## config.mk

```make
export PLATFORM = ihp-sg13g2
export DESIGN_NAME = karatsuba_mult_seq
export DESIGN_NICKNAME = d
export VERILOG_FILES = /design/src/rtl/karatsuba_mult_seq.sv
export SDC_FILE = /design/constraint.sdc
export NUM_CORES = 1
export LEC_CHECK = 0
export ABC_AREA = 1
export BUFFER_PORTS_ARGS = -buffer_cell sg13g2_buf_2
export CORE_MARGIN = 17
export CORE_UTILIZATION = 35
export CTS_BUF_LIST = sg13g2_buf_4
export DETAILED_ROUTE_END_ITERATION = 8
export GPL_TIMING_DRIVEN = 0
export HOLD_SLACK_MARGIN = 0.1
export SLEW_MARGIN = 20
export SYNTH_ARGS = -nofsm -noshare
export SYNTH_HDL_FRONTEND = slang
export SYNTH_SLANG_ARGS = --single-unit
```

## constraint.sdc

```tcl
create_clock -name clk -period 8.1 [get_ports clk]
set_clock_uncertainty 0.05 [all_clocks]
set_input_delay 1.215 -clock clk [delete_from_list [all_inputs] [get_ports clk]]
set_output_delay 1.215 -clock clk [all_outputs]
set_load 0.02 [all_outputs]
```

## src/rtl/karatsuba_mult_seq.sv

```systemverilog
// Sequential unsigned Karatsuba multiplier: three half-width partial products computed one per
// cycle on a single shared (H+1)x(H+1) multiplier, then recombined, with valid/ready on both sides.
module karatsuba_mult_seq #(
  parameter int unsigned WIDTH = 16
) (
  input  logic                 clk,
  input  logic                 rst,
  input  logic                 in_valid,
  output logic                 in_ready,
  input  logic [WIDTH-1:0]     inx,
  input  logic [WIDTH-1:0]     iny,
  output logic                 out_valid,
  input  logic                 out_ready,
  output logic [2*WIDTH-1:0]   out
);

  localparam int unsigned H = WIDTH / 2;

  if ((WIDTH < 4) || ((WIDTH % 2) != 0)) begin : g_width_check
    $error("karatsuba_mult_seq: WIDTH must be even and >= 4");
  end

  localparam logic [2:0] StIdle    = 3'd0;
  localparam logic [2:0] StMulHi   = 3'd1;
  localparam logic [2:0] StMulLo   = 3'd2;
  localparam logic [2:0] StMulMid  = 3'd3;
  localparam logic [2:0] StCombine = 3'd4;
  localparam logic [2:0] StDone    = 3'd5;

  logic [2:0]         state_q, state_d;
  logic [WIDTH-1:0]   x_q, y_q;
  logic [2*H-1:0]     z2_q, z0_q;
  logic [2*H+1:0]     zm_q;
  logic [2*WIDTH-1:0] out_q;
  logic               out_valid_q;

  logic [H-1:0]       xh, xl, yh, yl;
  logic [H:0]         mul_a, mul_b;
  logic [2*H+1:0]     mul_p;
  logic [2*H+1:0]     z1;
  logic [2*WIDTH-1:0] combined;

  assign xh = x_q[WIDTH-1:H];
  assign xl = x_q[H-1:0];
  assign yh = y_q[WIDTH-1:H];
  assign yl = y_q[H-1:0];

  // Shared multiplier; operands chosen by state. Half sums keep their carry bit.
  always_comb begin
    mul_a = '0;
    mul_b = '0;
    case (state_q)
      StMulHi: begin
        mul_a = {1'b0, xh};
        mul_b = {1'b0, yh};
      end
      StMulLo: begin
        mul_a = {1'b0, xl};
        mul_b = {1'b0, yl};
      end
      StMulMid: begin
        mul_a = {1'b0, xh} + {1'b0, xl};
        mul_b = {1'b0, yh} + {1'b0, yl};
      end
      default: ;
    endcase
  end

  assign mul_p = {{(H + 1){1'b0}}, mul_a} * {{(H + 1){1'b0}}, mul_b};

  // z2 and z0 occupy disjoint bit ranges, so concatenation stands in for the first addition.
  assign z1       = zm_q - {2'b00, z2_q} - {2'b00, z0_q};
  assign combined = {z2_q, z0_q} + ({{(2 * WIDTH - 2 * H - 2){1'b0}}, z1} << H);

  always_comb begin
    state_d = state_q;
    case (state_q)
      StIdle:    if (in_valid) state_d = StMulHi;
      StMulHi:   state_d = StMulLo;
      StMulLo:   state_d = StMulMid;
      StMulMid:  state_d = StCombine;
      StCombine: state_d = StDone;
      StDone:    if (out_ready) state_d = StIdle;
      default:   state_d = StIdle;
    endcase
  end

  always_ff @(posedge clk or posedge rst) begin
    if (rst) begin
      state_q     <= StIdle;
      x_q         <= '0;
      y_q         <= '0;
      z2_q        <= '0;
      z0_q        <= '0;
      zm_q        <= '0;
      out_q       <= '0;
      out_valid_q <= 1'b0;
    end else begin
      state_q <= state_d;
      case (state_q)
        StIdle: begin
          if (in_valid) begin
            x_q <= inx;
            y_q <= iny;
          end
        end
        StMulHi:   z2_q <= mul_p[2*H-1:0];
        StMulLo:   z0_q <= mul_p[2*H-1:0];
        StMulMid:  zm_q <= mul_p;
        StCombine: begin
          out_q       <= combined;
          out_valid_q <= 1'b1;
        end
        StDone:    if (out_ready) out_valid_q <= 1'b0;
        default: ;
      endcase
    end
  end

  assign in_ready  = (state_q == StIdle) && !rst;
  assign out_valid = out_valid_q;
  assign out       = out_q;

endmodule

```

## ihp-sg13g2_excerpts/config.mk

```make
# Excerpt of ihp-sg13g2/config.mk
# A value set with ?= is a default, which the design's own settings replace.
export DONT_USE_CELLS += \
sg13g2_lgcp_1 \
sg13g2_sighold \
sg13g2_slgcp_1 \
sg13g2_dfrbp_2
export MIN_ROUTING_LAYER    ?= Metal2
export MAX_ROUTING_LAYER    ?= Metal5
```

## ihp-sg13g2_excerpts/tech.lef

```lef
# Excerpt of ihp-sg13g2/lef/sg13g2_tech.lef
LAYER Metal1
  TYPE ROUTING ;
  DIRECTION HORIZONTAL ;
  PITCH 0.42 ;
  WIDTH 0.16 ;
END Metal1
LAYER Metal2
  TYPE ROUTING ;
  DIRECTION VERTICAL ;
  PITCH 0.48 ;
  WIDTH 0.20 ;
END Metal2
LAYER Metal3
  TYPE ROUTING ;
  DIRECTION HORIZONTAL ;
  PITCH 0.42 ;
  WIDTH 0.20 ;
END Metal3
LAYER Metal4
  TYPE ROUTING ;
  DIRECTION VERTICAL ;
  PITCH 0.48 ;
  WIDTH 0.20 ;
END Metal4
LAYER Metal5
  TYPE ROUTING ;
  DIRECTION HORIZONTAL ;
  PITCH 0.42 ;
  WIDTH 0.20 ;
END Metal5
# Excerpt of ihp-sg13g2/lef/sg13g2_stdcell.lef
SITE CoreSite
  CLASS CORE ;
  SIZE 0.48 BY 3.78 ;
END CoreSite
```

## ihp-sg13g2_excerpts/setRC.tcl

```tcl
# Excerpt of ihp-sg13g2/setRC.tcl
# Resistance in kohm and capacitance in pF, per um of wire. Final timing uses extracted values instead.
set_layer_rc -layer Metal2 -resistance 2.53519E-03 -capacitance 1.69121E-04
set_layer_rc -layer Metal3 -resistance 1.54329E-03 -capacitance 1.82832E-04
set_layer_rc -layer Metal4 -resistance 6.31424E-04 -capacitance 1.66454E-04
set_layer_rc -layer Metal5 -resistance 6.84051E-04 -capacitance 8.57431E-05
set_wire_rc -signal -resistance 2.07259E-03 -capacitance 1.73072E-04
set_wire_rc -clock -resistance 2.48603E-03 -capacitance 1.44812E-04
```

## ihp-sg13g2_excerpts/cells.lib

```liberty
/* Excerpt of the cell library that the flow read, with its values unchanged. It holds, for a
   selection of cell families, the type with the most total area after synthesis (run 1). It also
   covers part of the worst setup path after synthesis (run 1). Delay tables are given for some arcs
   of that path, cut to the rows and columns near its slews and loads. Of an arc's conditions, only
   those that set its delay on the path are kept. The other tables are samples, cut to their first
   index points. Other cells, attributes and tables are omitted. */
/* ihp-sg13g2/lib/sg13g2_stdcell_typ_1p20V_25C.lib */
library (sg13g2_stdcell_typ_1p20V_25C) {
  delay_model : table_lookup;
  capacitive_load_unit (1,pf);
  leakage_power_unit : "1pW";
  time_unit : "1ns";
  voltage_unit : "1V";
  nom_temperature : 25;
  nom_voltage : 1.2;
  operating_conditions (sg13g2_stdcell_typ_1p20V_25C) {
    process : 1;
    temperature : 25;
    voltage : 1.2;
  }
  lu_table_template (TIMING_DELAY_7x7ds1) {
    variable_1 : input_net_transition;
    variable_2 : total_output_net_capacitance;
  }
  power_lut_template (passive_POWER_7x1ds1) {
    variable_1 : input_transition_time;
  }
  cell (sg13g2_a21oi_1) {
    area : 9.072;
    cell_leakage_power : 114.477;
    pin (Y) {
      direction : "output";
      function : "!((A1*A2)+B1)";
    }
    pin (A1) {
      direction : "input";
      capacitance : 0.00301392;
      rise_capacitance : 0.00298592;
      fall_capacitance : 0.00304192;
    }
    pin (A2) {
      direction : "input";
      capacitance : 0.00304949;
      rise_capacitance : 0.00309582;
      fall_capacitance : 0.00300316;
    }
    pin (B1) {
      direction : "input";
      capacitance : 0.00287829;
      rise_capacitance : 0.0029488;
      fall_capacitance : 0.00280779;
    }
  }
  cell (sg13g2_dfrbpq_1) {
    area : 48.9888;
    cell_leakage_power : 510.516;
    pin (Q) {
      direction : "output";
      function : "IQ";
      timing () {
        related_pin : "CLK";
        timing_sense : non_unate;
        timing_type : rising_edge;
        cell_rise (TIMING_DELAY_7x7ds1) {
          index_1 ("0.0186, 0.0966");
          index_2 ("0.001, 0.0234");
          values ( \
            "0.156312, 0.221556", \
            "0.193883, 0.259702" \
          );
        }
      }
    }
    pin (CLK) {
      direction : "input";
      capacitance : 0.00276968;
      rise_capacitance : 0.00296935;
      fall_capacitance : 0.00253673;
      internal_power () {
        rise_power (passive_POWER_7x1ds1) {
          index_1 ("0.0186, 0.0966, 0.174");
          values ( \
            "0.0110468, 0.0106605, 0.0106869" \
          );
        }
      }
    }
    pin (D) {
      direction : "input";
      capacitance : 0.00141962;
      rise_capacitance : 0.00140953;
      fall_capacitance : 0.00142972;
    }
    pin (RESET_B) {
      direction : "input";
      capacitance : 0.00508666;
      rise_capacitance : 0.00509659;
      fall_capacitance : 0.00507838;
    }
    ff (IQ,IQN) {
      clear : "RESET_B'";
      clocked_on : "CLK";
      next_state : "D";
    }
  }
  cell (sg13g2_nand2_1) {
    area : 7.2576;
    cell_leakage_power : 81.2456;
    pin (Y) {
      direction : "output";
      function : "!(A*B)";
    }
    pin (A) {
      direction : "input";
      capacitance : 0.00288593;
      rise_capacitance : 0.00292764;
      fall_capacitance : 0.00284422;
    }
    pin (B) {
      direction : "input";
      capacitance : 0.00297812;
      rise_capacitance : 0.00309603;
      fall_capacitance : 0.0028602;
    }
  }
  cell (sg13g2_nand3_1) {
    area : 9.072;
    pin (Y) {
      direction : "output";
      function : "!(A*B*C)";
      timing () {
        related_pin : "A";
        timing_sense : negative_unate;
        timing_type : combinational;
        cell_rise (TIMING_DELAY_7x7ds1) {
          index_1 ("0.0186, 0.0966");
          index_2 ("0.001, 0.0234");
          values ( \
            "0.0256186, 0.0893872", \
            "0.0492942, 0.132368" \
          );
        }
      }
    }
    pin (A) {
      direction : "input";
      capacitance : 0.00287977;
      rise_capacitance : 0.00291574;
      fall_capacitance : 0.0028438;
    }
    pin (B) {
      direction : "input";
      capacitance : 0.00300949;
      rise_capacitance : 0.00311491;
      fall_capacitance : 0.00290407;
    }
    pin (C) {
      direction : "input";
      capacitance : 0.00297917;
      rise_capacitance : 0.00310025;
      fall_capacitance : 0.00285809;
    }
  }
  cell (sg13g2_o21ai_1) {
    area : 9.072;
    pin (Y) {
      direction : "output";
      function : "!((A1+A2)*B1)";
      timing () {
        related_pin : "A1";
        timing_sense : negative_unate;
        timing_type : combinational;
        cell_rise (TIMING_DELAY_7x7ds1) {
          index_1 ("0.0186, 0.0966, 0.174");
          index_2 ("0.001, 0.0234, 0.039");
          values ( \
            "0.0668415, 0.223627, 0.330984", \
            "0.0953483, 0.256032, 0.363672", \
            "0.113884, 0.283765, 0.391799" \
          );
        }
      }
    }
    pin (A1) {
      direction : "input";
      capacitance : 0.00337155;
      rise_capacitance : 0.00346418;
      fall_capacitance : 0.00327892;
    }
    pin (A2) {
      direction : "input";
      capacitance : 0.0033406;
      rise_capacitance : 0.00352754;
      fall_capacitance : 0.00315366;
    }
    pin (B1) {
      direction : "input";
      capacitance : 0.00320963;
      rise_capacitance : 0.00329962;
      fall_capacitance : 0.00311964;
    }
  }
  cell (sg13g2_xnor2_1) {
    area : 14.5152;
    cell_leakage_power : 194.767;
    pin (Y) {
      direction : "output";
      function : "!(A^B)";
    }
    pin (A) {
      direction : "input";
      capacitance : 0.00562179;
      rise_capacitance : 0.00565498;
      fall_capacitance : 0.0055886;
    }
    pin (B) {
      direction : "input";
      capacitance : 0.00508831;
      rise_capacitance : 0.00510961;
      fall_capacitance : 0.00506701;
    }
  }
  cell (sg13g2_xor2_1) {
    area : 14.5152;
    pin (X) {
      direction : "output";
      function : "(A^B)";
      timing () {
        related_pin : "B";
        timing_sense : positive_unate;
        timing_type : combinational;
        when : "!A";
        cell_rise (TIMING_DELAY_7x7ds1) {
          index_1 ("0.0186, 0.0966, 0.174");
          index_2 ("0.001, 0.0234");
          values ( \
            "0.0748588, 0.203347", \
            "0.106176, 0.236836", \
            "0.127468, 0.258204" \
          );
        }
      }
    }
    pin (A) {
      direction : "input";
      capacitance : 0.00574527;
      rise_capacitance : 0.00581365;
      fall_capacitance : 0.00567688;
    }
    pin (B) {
      direction : "input";
      capacitance : 0.00513561;
      rise_capacitance : 0.00521677;
      fall_capacitance : 0.00505445;
    }
  }
}
```

Cells and area after synthesis (run 1), for the excerpt's cell types
{"cell": "dfrbpq_1", "n": 118, "area_um2": 5780.7}
{"cell": "nand2_1", "n": 235, "area_um2": 1705.5}
{"cell": "xnor2_1", "n": 94, "area_um2": 1364.4}
{"cell": "a21oi_1", "n": 131, "area_um2": 1188.4}
{"cell": "xor2_1", "n": 69, "area_um2": 1001.5}
{"cell": "nand3_1", "n": 91, "area_um2": 825.6}
{"cell": "o21ai_1", "n": 34, "area_um2": 308.4}
{"cell": "types not in the excerpt (27)", "n": 572, "area_um2": 5355.4}
{"cell": "total", "n": 1344, "area_um2": 17530.0}

Cell delays on the worst setup path before layout (run 1)
OpenSTA, ideal clock, no wires.
{"block": "synth_path_start", "path_kind": "reg2reg", "launch_clk_at_ns": 0.0000}
{"cell": "dfrbpq_1", "pins": "CLK->Q", "edge_in_out": "rise->rise", "in_slew_ns": 0.0000, "load_cap_pF": 0.0120, "cell_delay_ns": 0.1794}
{"cell": "nand2_2", "pins": "B->Y", "edge_in_out": "rise->fall", "in_slew_ns": 0.0595, "load_cap_pF": 0.0091, "cell_delay_ns": 0.0649}
{"cell": "o21ai_1", "pins": "A1->Y", "edge_in_out": "fall->rise", "in_slew_ns": 0.0461, "load_cap_pF": 0.0121, "cell_delay_ns": 0.1555}
{"cell": "nand2_2", "pins": "A->Y", "edge_in_out": "rise->fall", "in_slew_ns": 0.1554, "load_cap_pF": 0.0055, "cell_delay_ns": 0.0713}
{"cell": "nand2_2", "pins": "A->Y", "edge_in_out": "fall->rise", "in_slew_ns": 0.0520, "load_cap_pF": 0.0121, "cell_delay_ns": 0.0470}
{"cell": "nand2_2", "pins": "A->Y", "edge_in_out": "rise->fall", "in_slew_ns": 0.0438, "load_cap_pF": 0.0055, "cell_delay_ns": 0.0451}
{"cell": "nand2_2", "pins": "A->Y", "edge_in_out": "fall->rise", "in_slew_ns": 0.0416, "load_cap_pF": 0.0087, "cell_delay_ns": 0.0382}
{"cell": "nand2_2", "pins": "A->Y", "edge_in_out": "rise->fall", "in_slew_ns": 0.0372, "load_cap_pF": 0.0083, "cell_delay_ns": 0.0497}
{"cell": "nand2_2", "pins": "A->Y", "edge_in_out": "fall->rise", "in_slew_ns": 0.0457, "load_cap_pF": 0.0087, "cell_delay_ns": 0.0394}
{"cell": "nand2_2", "pins": "A->Y", "edge_in_out": "rise->fall", "in_slew_ns": 0.0372, "load_cap_pF": 0.0083, "cell_delay_ns": 0.0497}
{"cell": "nand2_2", "pins": "A->Y", "edge_in_out": "fall->rise", "in_slew_ns": 0.0457, "load_cap_pF": 0.0121, "cell_delay_ns": 0.0450}
{"cell": "nand2_2", "pins": "A->Y", "edge_in_out": "rise->fall", "in_slew_ns": 0.0438, "load_cap_pF": 0.0057, "cell_delay_ns": 0.0455}
{"cell": "(+11 left out)"}
{"cell": "xor2_1", "pins": "B->X", "edge_in_out": "rise->rise", "in_slew_ns": 0.0999, "load_cap_pF": 0.0078, "cell_delay_ns": 0.1465}
{"cell": "xor2_1", "pins": "B->X", "edge_in_out": "rise->rise", "in_slew_ns": 0.0988, "load_cap_pF": 0.0082, "cell_delay_ns": 0.1488}
{"cell": "xor2_1", "pins": "B->X", "edge_in_out": "rise->rise", "in_slew_ns": 0.1021, "load_cap_pF": 0.0089, "cell_delay_ns": 0.1538}
{"cell": "xor2_1", "pins": "A->X", "edge_in_out": "rise->rise", "in_slew_ns": 0.1080, "load_cap_pF": 0.0116, "cell_delay_ns": 0.1754}
{"cell": "nand2_2", "pins": "B->Y", "edge_in_out": "rise->fall", "in_slew_ns": 0.1274, "load_cap_pF": 0.0057, "cell_delay_ns": 0.0750}
{"cell": "nand3_1", "pins": "A->Y", "edge_in_out": "fall->rise", "in_slew_ns": 0.0414, "load_cap_pF": 0.0059, "cell_delay_ns": 0.0477}
{"cell": "nand3_1", "pins": "A->Y", "edge_in_out": "rise->fall", "in_slew_ns": 0.0488, "load_cap_pF": 0.0084, "cell_delay_ns": 0.1003}
{"cell": "nand2_2", "pins": "A->Y", "edge_in_out": "fall->rise", "in_slew_ns": 0.0965, "load_cap_pF": 0.0058, "cell_delay_ns": 0.0485}
{"cell": "nand3_1", "pins": "A->Y", "edge_in_out": "rise->fall", "in_slew_ns": 0.0376, "load_cap_pF": 0.0055, "cell_delay_ns": 0.0779}
{"cell": "nand2_2", "pins": "B->Y", "edge_in_out": "fall->rise", "in_slew_ns": 0.0727, "load_cap_pF": 0.0088, "cell_delay_ns": 0.0548}
{"cell": "nand2_1", "pins": "A->Y", "edge_in_out": "rise->fall", "in_slew_ns": 0.0412, "load_cap_pF": 0.0055, "cell_delay_ns": 0.0567}
{"cell": "nand2_2", "pins": "A->Y", "edge_in_out": "fall->rise", "in_slew_ns": 0.0472, "load_cap_pF": 0.0014, "cell_delay_ns": 0.0279}
{"block": "synth_capture", "arrival_time_ns": 3.0242, "t_required_ns": 7.9335, "path_slack_ns": 4.9093}

==> results of run 1 <==
-- how the worst min path moves through the flow --
stage                   from  endpoint  slack, ns  cells after the start
floorplan           zm_q[16]  zm_q[16]       0.25                      2
global placement     out[31]   out[31]       0.23                      2
detailed placement   out[31]   out[31]       0.24                      2
CTS                  out[12]   out[12]       0.26                      2
global route         out[12]   out[12]       0.26                      2
finish               out[31]   out[31]       0.25                      2
-- registers in the layout (all words and copies together), names as in the netlist --
signal	cells
y_q	16
z2_q	16
out	32
x_q	16
z0_q	16
zm_q	18
state_q	3
out_valid	1
-- area by class of cell --
cell class                 count  area, sq um
buffer                        39          577
fill                        3195        29600
inverter                     106          595
multi-input combinational   1081        10600
clock inverter                10         54.4
sequential                   118         5780
clock buffer                  49          711
timing repair buffer         119          989
-- worst register-to-register path: cells and delay by family (launching register included) --
family	cells	stage delay, ns
buf+inv	8	1.05
xor+xnor	3	0.49
compound gates	8	0.99
flops	1	0.22
simple gates	16	1.38
-- per-stage QoR --
| stage | utilization | std cells | instance area (sq um) | hold WS, ns |
|---|---|---|---|---|
| 3_5_place_dp | 0.378 | 1463 | 18500 | 0.242 |
| 5_1_grt | 0.394 | 1522 | 19300 | 0.260 |
| 2_1_floorplan | - | 1344 | 17500 | 0.248 |
| 4_1_cts | 0.394 | 1522 | 19300 | 0.255 |
| 6_report | 0.394 | 1522 | 19300 | 0.248 |
| 3_3_place_gp | 0.371 | 1413 | 18200 | 0.235 |
-- layer usage --
metal,part of all wire,vias to the layer above
Metal5,0.00060,-
Metal4,0.036,5
Metal3,0.43,165
Metal2,0.53,3870
Metal1,-,4758
-- layout by cell type (no fill, tap or decap), types with 34 or more instances in the layout --
cell	count
dfrbpq_1	118
inv_1	108
nand3_1	91
o21ai_1	34
a21oi_1	131
nor2b_1	43
buf_2	73
nand2b_1	46
buf_1	66
mux2_1	34
nand2_2	63
xor2_1	69
nand2_1	235
buf_4	54
xnor2_1	94
nor2_1	158
-- kinds of logic (layout without fill, tap and decap cells) --
logic type,Yosys count,in the layout
buffers and inverters,145,323
flip-flops,118,118
AND/OR/NAND/NOR,684,684
XOR/XNOR,163,163
AO/OA/AOI/OAI,196,196
multiplexers,38,38
==> metrics, run 1 <==
XOR/XNOR share of the synthesized area 0.135; Yosys warnings 1; Arr. time, crit path 4.51 ns; H-Tree Depth 5; FP Rows 58; RSZ-0062 raised after global routing no; Crit path required time 8.32 ns; GRT Util Overall 0.0699; Final min period 4.29 ns; CTS root buffer buf_4; FF-to-FF setup slack 3.81 ns; Startpoint Class register; Post-Synthesis Net Count 1,380; DPL Wire Length 28,600 um; CTS Buffer Depth 3; Die Ht 258 um; flops & latches, synth 118; share of cells above drive strength 1 0.148; R2R cell count 35; pin count of the biggest net entering global routing 17; setup_tns 0 ns; Post-DRT Antenna Nets 0; dpl ws 3.77 ns; failing checks fanout limit; Max-cap violations 0; final setup margin 3.81 ns; kind of cell adding the most delay to the critical path simple AND/OR/NAND/NOR gates; crit path kind reg -> reg; multiplexer area fraction after synthesis 0.0397; hold buffer count at CTS 0; period utilization 0.530; Mean Syn Cell Area 13.0 sq um; sequential share of the synthesized area 0.330; DR vias 8,798; Sink Count 118; Post-Syn Instances 1,344; synth unique cells 34; crit path max fanout 8; Num CTS Buffers 49; top cell type's share of synthesized area 0.330; WP depth 35; reg2reg end z2_q[15]; Synth area leaders dfrbpq_1 33%, nand2_1 9.7%, xnor2_1 7.8%; # setup viols final 0; compound-gate portion of the synthesized area 0.106; max_slew headroom 0.874; Hold Path Class reg -> reg; Metal4 Usage GRT 0.00338; worst setup path startpoint state_q[1]; slowest stage delay, CP 0.23 ns; vias per cell 5.78; largest family of logic cells by synthesized area simple AND/OR/NAND/NOR gates; Final Hold Fails 0; Max Transition Viols Final 0; DR WL Metal4 1250 um; vias in the first global route 8,848; DRC 0; Post-synth top cells 235 x nand2_1, 158 x nor2_1, 131 x a21oi_1; well tap count 0; Syn Std Cell Area 17,500 sq um; wire per inst 23.0 um; area leader, netlist dfrbpq_1; drt pass-1 iters 4; clock latency on the worst-skew pair 0.39 ns; CP dominant cell by count nand2_2; NumNets Final 1,550; grt Metal2 use 0.171; most numerous cell in the Yosys netlist nand2_1; first-pass GRT wire length 54,700 um; Metal2 Wirelength 18,600 um; simple-gate share of the synthesized area 0.323; area of the core 48,900 sq um; initial core utilization 0.358; 1st-iter DRT viols 272; global routing usage on Metal3 0.112; DR WL Metal3 15,100 um; Fmax achieved 233 MHz; endpoint class of the critical path register; worst reg2reg path startpoint state_q[1]; Die Area 66,500 sq um; slowest stage cell, crit path buf_1; antenna violations before repair 0; CTS tree built; worst setup path endpoint z2_q[15]; Top FF cell, synth dfrbpq_1; die width 258 um; PortBufs 69; IO Pins 70; Worst-path clk slew 0.04 ns; status finished, violations left; Post-CTS Setup Inserts 0; CTS resizes 0; CP bufs+invs 8; grt peak-use layer Metal2; Layout area overhead 10.0%; Inserted Diodes 0; worst slew pin tran 0.316 ns; GPL Wtd Cong 0.496; Total Wirelength 34,900 um; max-fanout violation count 1; Overflow after GRT 0
Power of run 1 is not shown: default switching activity piles up to over one toggle a cycle in this logic, so the estimate is an artifact.
==> run 2, diff against run 1 <==
clock period = 3.7 ns   (was 8.1 ns; I/O delays follow)
==> run 2 against run 1 <==
Against the previous run: cell count grew 7.4%; setup slack lost 3.6 ns; die area is the same; largest cell class unchanged; wire length grew 5.5%; non-clock buffer count grew 112; worst hold slack gained 0.0016 ns; the flow still finishes with violations (fanout limit).
==> metrics, run 2 (same netlist as run 1, synthesis figures left out) <==
slowest stage delay, CP 0.21 ns (-0.02 ns); drt pass-1 iters 4 (unchanged); status finished, violations left; Sink Count 118 (unchanged); well tap count 0 (unchanged); IO Pins 70 (unchanged); post-layout util 0.421 (+0.0266); Arr. time, crit path 3.71 ns (-0.80 ns); antenna violations before repair 0 (unchanged); Worst-path clk slew 0.04 ns (about the same); most frequent cells in the layout 201 x nand2_1, 158 x buf_1, 145 x nor2_1; # fillers 3,136 (-1.8%); Startpoint Class register; Max Transition Viols Final 0 (unchanged); hold buffer count at CTS 0 (unchanged); final setup margin 0.200 ns (-3.61 ns); Post-DRT Antenna Nets 0 (unchanged); GRT Util Overall 0.0707 (+0.000750); Hold Path Class reg -> reg; crit path kind reg -> reg; Total Wirelength 36,900 um (+5.5%); period utilization 0.946 (+0.416); Inserted Diodes 0 (unchanged); Metal2 Wirelength 19,500 um (+4.9%); most common cell after layout, fill and taps aside nand2_1; failing checks fanout limit; CP dominant cell by count nand2_2; Num CTS Buffers 49 (unchanged); Fmax achieved 286 MHz (+23%); PortBufs 69 (unchanged); DRC 0 (unchanged); Final Hold Fails 0 (unchanged); share of cells above drive strength 1 0.197 (+0.0486); DR vias 9,358 (+6.4%); worst slew pin tran 0.341 ns (+0.0251 ns); crit path max fanout 8 (unchanged); die width 258 um (unchanged); wire per inst 22.6 um (-1.7%); endpoint class of the critical path register; initial core utilization 0.358 (unchanged); Final min period 3.50 ns (-0.790 ns); vias per cell 5.73 (-0.93%); FP Rows 58 (unchanged); Largest register FFs 32 (unchanged); slowest stage cell, crit path dfrbpq_2; CTS root buffer buf_4; Layout area overhead 17.4%; dpl ws -0.628 ns (-4.40 ns); H-Tree Depth 5 (unchanged); CTS Buffer Depth 3 (unchanged); # setup viols final 0 (unchanged); Crit path required time 3.91 ns (-4.41 ns); Die Ht 258 um (unchanged); RSZ-0062 raised after global routing yes; first-pass GRT wire length 55,300 um (+1.2%); Die Area 66,500 sq um (unchanged); pin count of the biggest net entering global routing 17 (unchanged); DR WL Metal4 1730 um (+38%); max_slew headroom 0.864 (-0.0100); clock latency on the worst-skew pair 0.39 ns (about the same); NumNets Final 1,662 (+7.2%); Max-cap violations 0 (unchanged); vias in the first global route 8,941 (+1.1%); DR WL Metal3 15,600 um (+3.6%); Overflow after GRT 0 (unchanged); max-fanout violation count 1 (unchanged); area of the core 48,900 sq um (unchanged); GPL Wtd Cong 0.496 (unchanged); CTS tree built; DPL Wire Length 28,600 um (unchanged); 1st-iter DRT viols 310 (+14%)
==> run 2: cell count changes in the layout (fill, tap and decap cells not counted), moves of 5 or more <==
cell	previous run	this run
buf_1	66	158
nand2_1	235	201
nand2_2	63	97
dfrbpq_1	118	103
dfrbpq_2	0	15
nor2_1	158	145
nor2_2	1	14
buf_8	13	21
a21oi_1	131	124
a21oi_2	3	10
buf_4	54	60
buf_2	73	78
inv_1	108	103
==> run 2: critical path, delay by kind of cell (launching register included) <==
kind | cells | cell delay, ns
AND/OR/NAND/NOR | 24 | 1.49
XOR/XNOR | 9 | 1.43
flip-flops | 1 | 0.21
buffers and inverters | 2 | 0.19
==> run 2: cell type report <==
| type | count | area, sq um | share of cell area |
|---|---|---|---|
| clock buffers | 49 | 711 | 0.0345 |
| inverters | 106 | 615 | 0.0299 |
| flip-flops and latches | 118 | 5810 | 0.282 |
| multi-input cells | 1081 | 10800 | 0.525 |
| plain buffers | 39 | 577 | 0.0280 |
| repair buffers | 231 | 2020 | 0.0983 |
| clock inverters | 10 | 54.4 | 0.00264 |
==> run 2: through the flow <==
stage                     area, sq um  std cells  hold WS (ns)  TNS, ns
after floorplan                 17500       1344         0.248        0
after global placement          18200       1413         0.235   -0.553
after detailed placement        18500       1463         0.242    -9.51
after CTS                       19500       1547         0.255        0
after global routing            20600       1634         0.242   -0.649
final                           20600       1634         0.250        0
==> run 2: path summary, 6_finish.rpt <==
kind,from,depth (start not counted),endpoint,slack [ns]
setup / recovery,x_q[1],35,z2_q[15],0.20
hold / removal,out[31],2,out[31],0.25
setup reg to reg,x_q[1],35,z2_q[15],0.20
hold reg to reg,out[31],2,out[31],0.25
max in group asynchronous,rst,6,y_q[5],2.16
min in group asynchronous,rst,3,out[18],0.66
==> run 2: what timing repair did <==
action | CTS | global route
setup buffers | 25 | 89
setup endpoints to repair | 23 | 24
gates resized for setup | 19 | 93
pin swaps | 12 | 59
==> run 2: per-layer routing <==
| layer | vias to the layer above | part of all wire | global-route usage |
|---|---|---|---|
| Metal5 | - | 0 | 0 |
| Metal4 | 0 | 0.047 | 0.00351 |
| Metal3 | 222 | 0.42 | 0.113 |
| Metal2 | 4150 | 0.53 | 0.173 |
| Metal1 | 4986 | - | - |
Power of run 2 is left out for the same reason.
==> run 3, diff against run 2 <==
ABC_AREA = 0   (was 1)
CORE_UTILIZATION = 55   (was 35)
PLACE_DENSITY = 0.76   (was unset)
RECOVER_POWER = 50   (was unset)
==> run 3 against run 2 <==
Against the previous run: the run ends with fanout limit, setup timing unresolved; register-to-register slack lost 0.59 ns; area after synthesis grew 31%; worst hold slack lost 0.021 ns; critical path depth shrank 3; global-route usage grew 4.8 points; die area shrank 14%; sequential share of layout area shrank 6.5 points; clock-buffer cell count is the same; non-clock buffer count grew 249; utilization grew 23 points; largest cell class unchanged.
==> metrics, run 3 <==
status finished, violations left; failing checks fanout limit, setup timing; Arr. time, crit path 4.31 ns (+0.60 ns); RSZ-0062 raised after global routing yes; grt Metal2 use 0.321 (+0.148); pin count of the biggest net entering global routing 17 (unchanged); Post-synth top cells 209 x nand2_1, 185 x o21ai_1, 165 x xnor2_1; initial core utilization 0.563 (+0.205); R2R cell count 32 (-8.6%); most numerous cell in the Yosys netlist nand2_1; H-Tree Depth 5 (unchanged); vias in the first global route 12,700 (+42%); wire per inst 24.2 um (+7.2%); min-delay src out[16]; crit path kind reg -> reg; Post-Syn Instances 1,825 (+36%); worst setup path startpoint y_q[0]; Max Transition Viols Final 0 (unchanged); Yosys warnings 1 (unchanged); CP dominant cell by count a221oi_1; post-layout util 0.653 (+0.233); CP bufs+invs 10 (+8); DRC 0 (unchanged); IO Pins 70 (unchanged); CTS Buffer Depth 3 (unchanged); CTS root buffer buf_4; Mean Syn Cell Area 12.6 sq um (-3.3%); synth unique cells 38 (+12%); crit path max fanout 6 (-2); DPL Wire Length 39,600 um (+39%); Hold Path Class reg -> reg; endpoint class of the critical path register; Final Hold Fails 0 (unchanged); area leader, netlist dfrbpq_1; Total Wirelength 52,600 um (+43%); area of the core 40,900 sq um (-16%); first-pass GRT wire length 81,400 um (+47%); worst slew pin tran 0.342 ns (+0.000567 ns); Worst-path clk slew 0.04 ns (about the same); PortBufs 69 (unchanged); Metal4 Usage GRT 0.00376 (+0.000254); Final min period 4.09 ns (+0.592 ns); drt pass-1 iters 5 (+1); slowest stage delay, CP 0.21 ns (about the same); hold buffer count at CTS 0 (unchanged); Layout area overhead 16.0%; Sink Count 118 (unchanged); Syn Std Cell Area 23,000 sq um (+31%); CTS tree built; well tap count 0 (unchanged); Metal2 Wirelength 27,500 um (+41%); max-fanout violation count 1 (unchanged); most frequent cells in the layout 363 x buf_1, 200 x nand2_1, 185 x o21ai_1; Largest register FFs 32 (unchanged); Die Ht 239 um (-7.5%); top cell type's share of synthesized area 0.251 (-0.0786); Inserted Diodes 0 (unchanged); slowest stage cell, crit path a221oi_1; NumNets Final 2,204 (+33%); worst reg2reg path startpoint y_q[0]; final setup margin -0.392 ns (-0.592 ns); GRT Util Overall 0.118 (+0.0476); Post-Synthesis Net Count 1,861 (+35%); vias per cell 6.32 (+10%); DR WL Metal3 20,600 um (+32%); Die Area 56,900 sq um (-14%); Overflow after GRT 0 (unchanged); max_slew headroom 0.864 (about the same); Synth area leaders dfrbpq_1 25%, xnor2_1 10%, o21ai_1 7.3%; flops & latches, synth 118 (unchanged); GPL Wtd Cong 0.500 (+0.97%); sequential share of the synthesized area 0.251 (-0.0786); Top FF cell, synth dfrbpq_1; # setup viols final 21 (+21); Num CTS Buffers 49 (unchanged); Fmax achieved 244 MHz (-14%); share of cells above drive strength 1 0.138 (-0.0587); Hold Path Stages 2 (unchanged); 1st-iter DRT viols 992 (+220%); antenna violations before repair 0 (unchanged); clock latency on the worst-skew pair 0.40 ns (about the same); WP depth 32 (-8.6%); Startpoint Class register; most common cell after layout, fill and taps aside buf_1; global routing usage on Metal3 0.166 (+0.0539); DR vias 13,800 (+47%); FP Rows 53 (-8.6%); Crit path required time 3.92 ns (about the same); Post-DRT Antenna Nets 0 (unchanged); DR WL Metal4 4420 um (+150%); period utilization 1.11 (+0.160); Max-cap violations 0 (unchanged); kind of cell adding the most delay to the critical path compound AO/OA/AOI/OAI gates; grt peak-use layer Metal2; die width 239 um (-7.5%)
[run 3: changes by cell type after synthesis, moves of 45 or more]
cell,before,now
buf_1,16,147
nand3_1,91,46
xnor2_1,94,165
mux2_1,34,80
o21ai_1,34,185
nand2_2,63,3
[run 3: logic make-up (layout without fill, tap and decap cells)]
logic type	Yosys count	in the layout	share of synthesized area
buffers and inverters	284	635	0.103
AOI/OAI and AO/OA	409	409	0.179
and+or+nand+nor	714	714	0.265
xor gates and xnor gates	220	220	0.139
DFF	118	118	0.251
muxes	80	80	0.0631
[run 3: through the flow]
| stage | setup TNS [ns] | std cells | area, sq um | worst slack, ns | hold slack [ns] |
|---|---|---|---|---|---|
| after detailed placement | -19.58 | 1972 | 24200 | -1.00 | 0.225 |
| after floorplan | -0.0992 | 1825 | 23000 | -0.0333 | 0.223 |
| after global routing | -11.82 | 2176 | 26700 | -0.677 | 0.244 |
| after CTS | -3.43 | 2126 | 26100 | -0.277 | 0.235 |
| after global placement | -6.13 | 1894 | 23600 | -0.441 | 0.220 |
| final | -5.44 | 2176 | 26700 | -0.392 | 0.229 |
[run 3: routing by layer]
layer / part of all wire / vias up
Metal5: 0.0016 / -
Metal4: 0.084 / 10
Metal1: - / 6860
Metal2: 0.52 / 6222
Metal3: 0.39 / 667
[run 3: cell type report]
type / instances / area [sq um]
multi-input combinational: 1423 / 15200
sequential: 118 / 5800
timing repair buffer: 319 / 2730
clock inverter: 10 / 54.4
buffer: 200 / 1880
inverter: 57 / 321
clock buffer: 49 / 711
fill: 2196 / 14200
[run 3: worst paths after layout]
path	slack [ns]	end
worst max register to register	-0.39	zm_q[13]
max in group asynchronous	1.67	x_q[0]
min in group asynchronous	0.72	z2_q[9]
worst min-delay path	0.23	out[16]
worst max-delay path	-0.39	zm_q[13]
worst min register to register	0.23	out[16]
[run 3: timing repair]
| action | in CTS | in global routing |
|---|---|---|
| resized for setup | 112 | 62 |
| endpoints found under the setup margin | 33 | 32 |
| setup buffers | 114 | 73 |
| pin swaps | 85 | 89 |
[run 3: worst reg2reg max path, delay by kind of cell, from the launching register on]
kind                      cells  stage delay [ns]
xor gates and xnor gates      3             0.38
AOI/OAI and AO/OA             9             1.15
DFF                           1             0.18
buffers and inverters        10             0.99
and+or+nand+nor               8             0.93
muxes                         2             0.28
Power of run 3 is left out for the same reason.
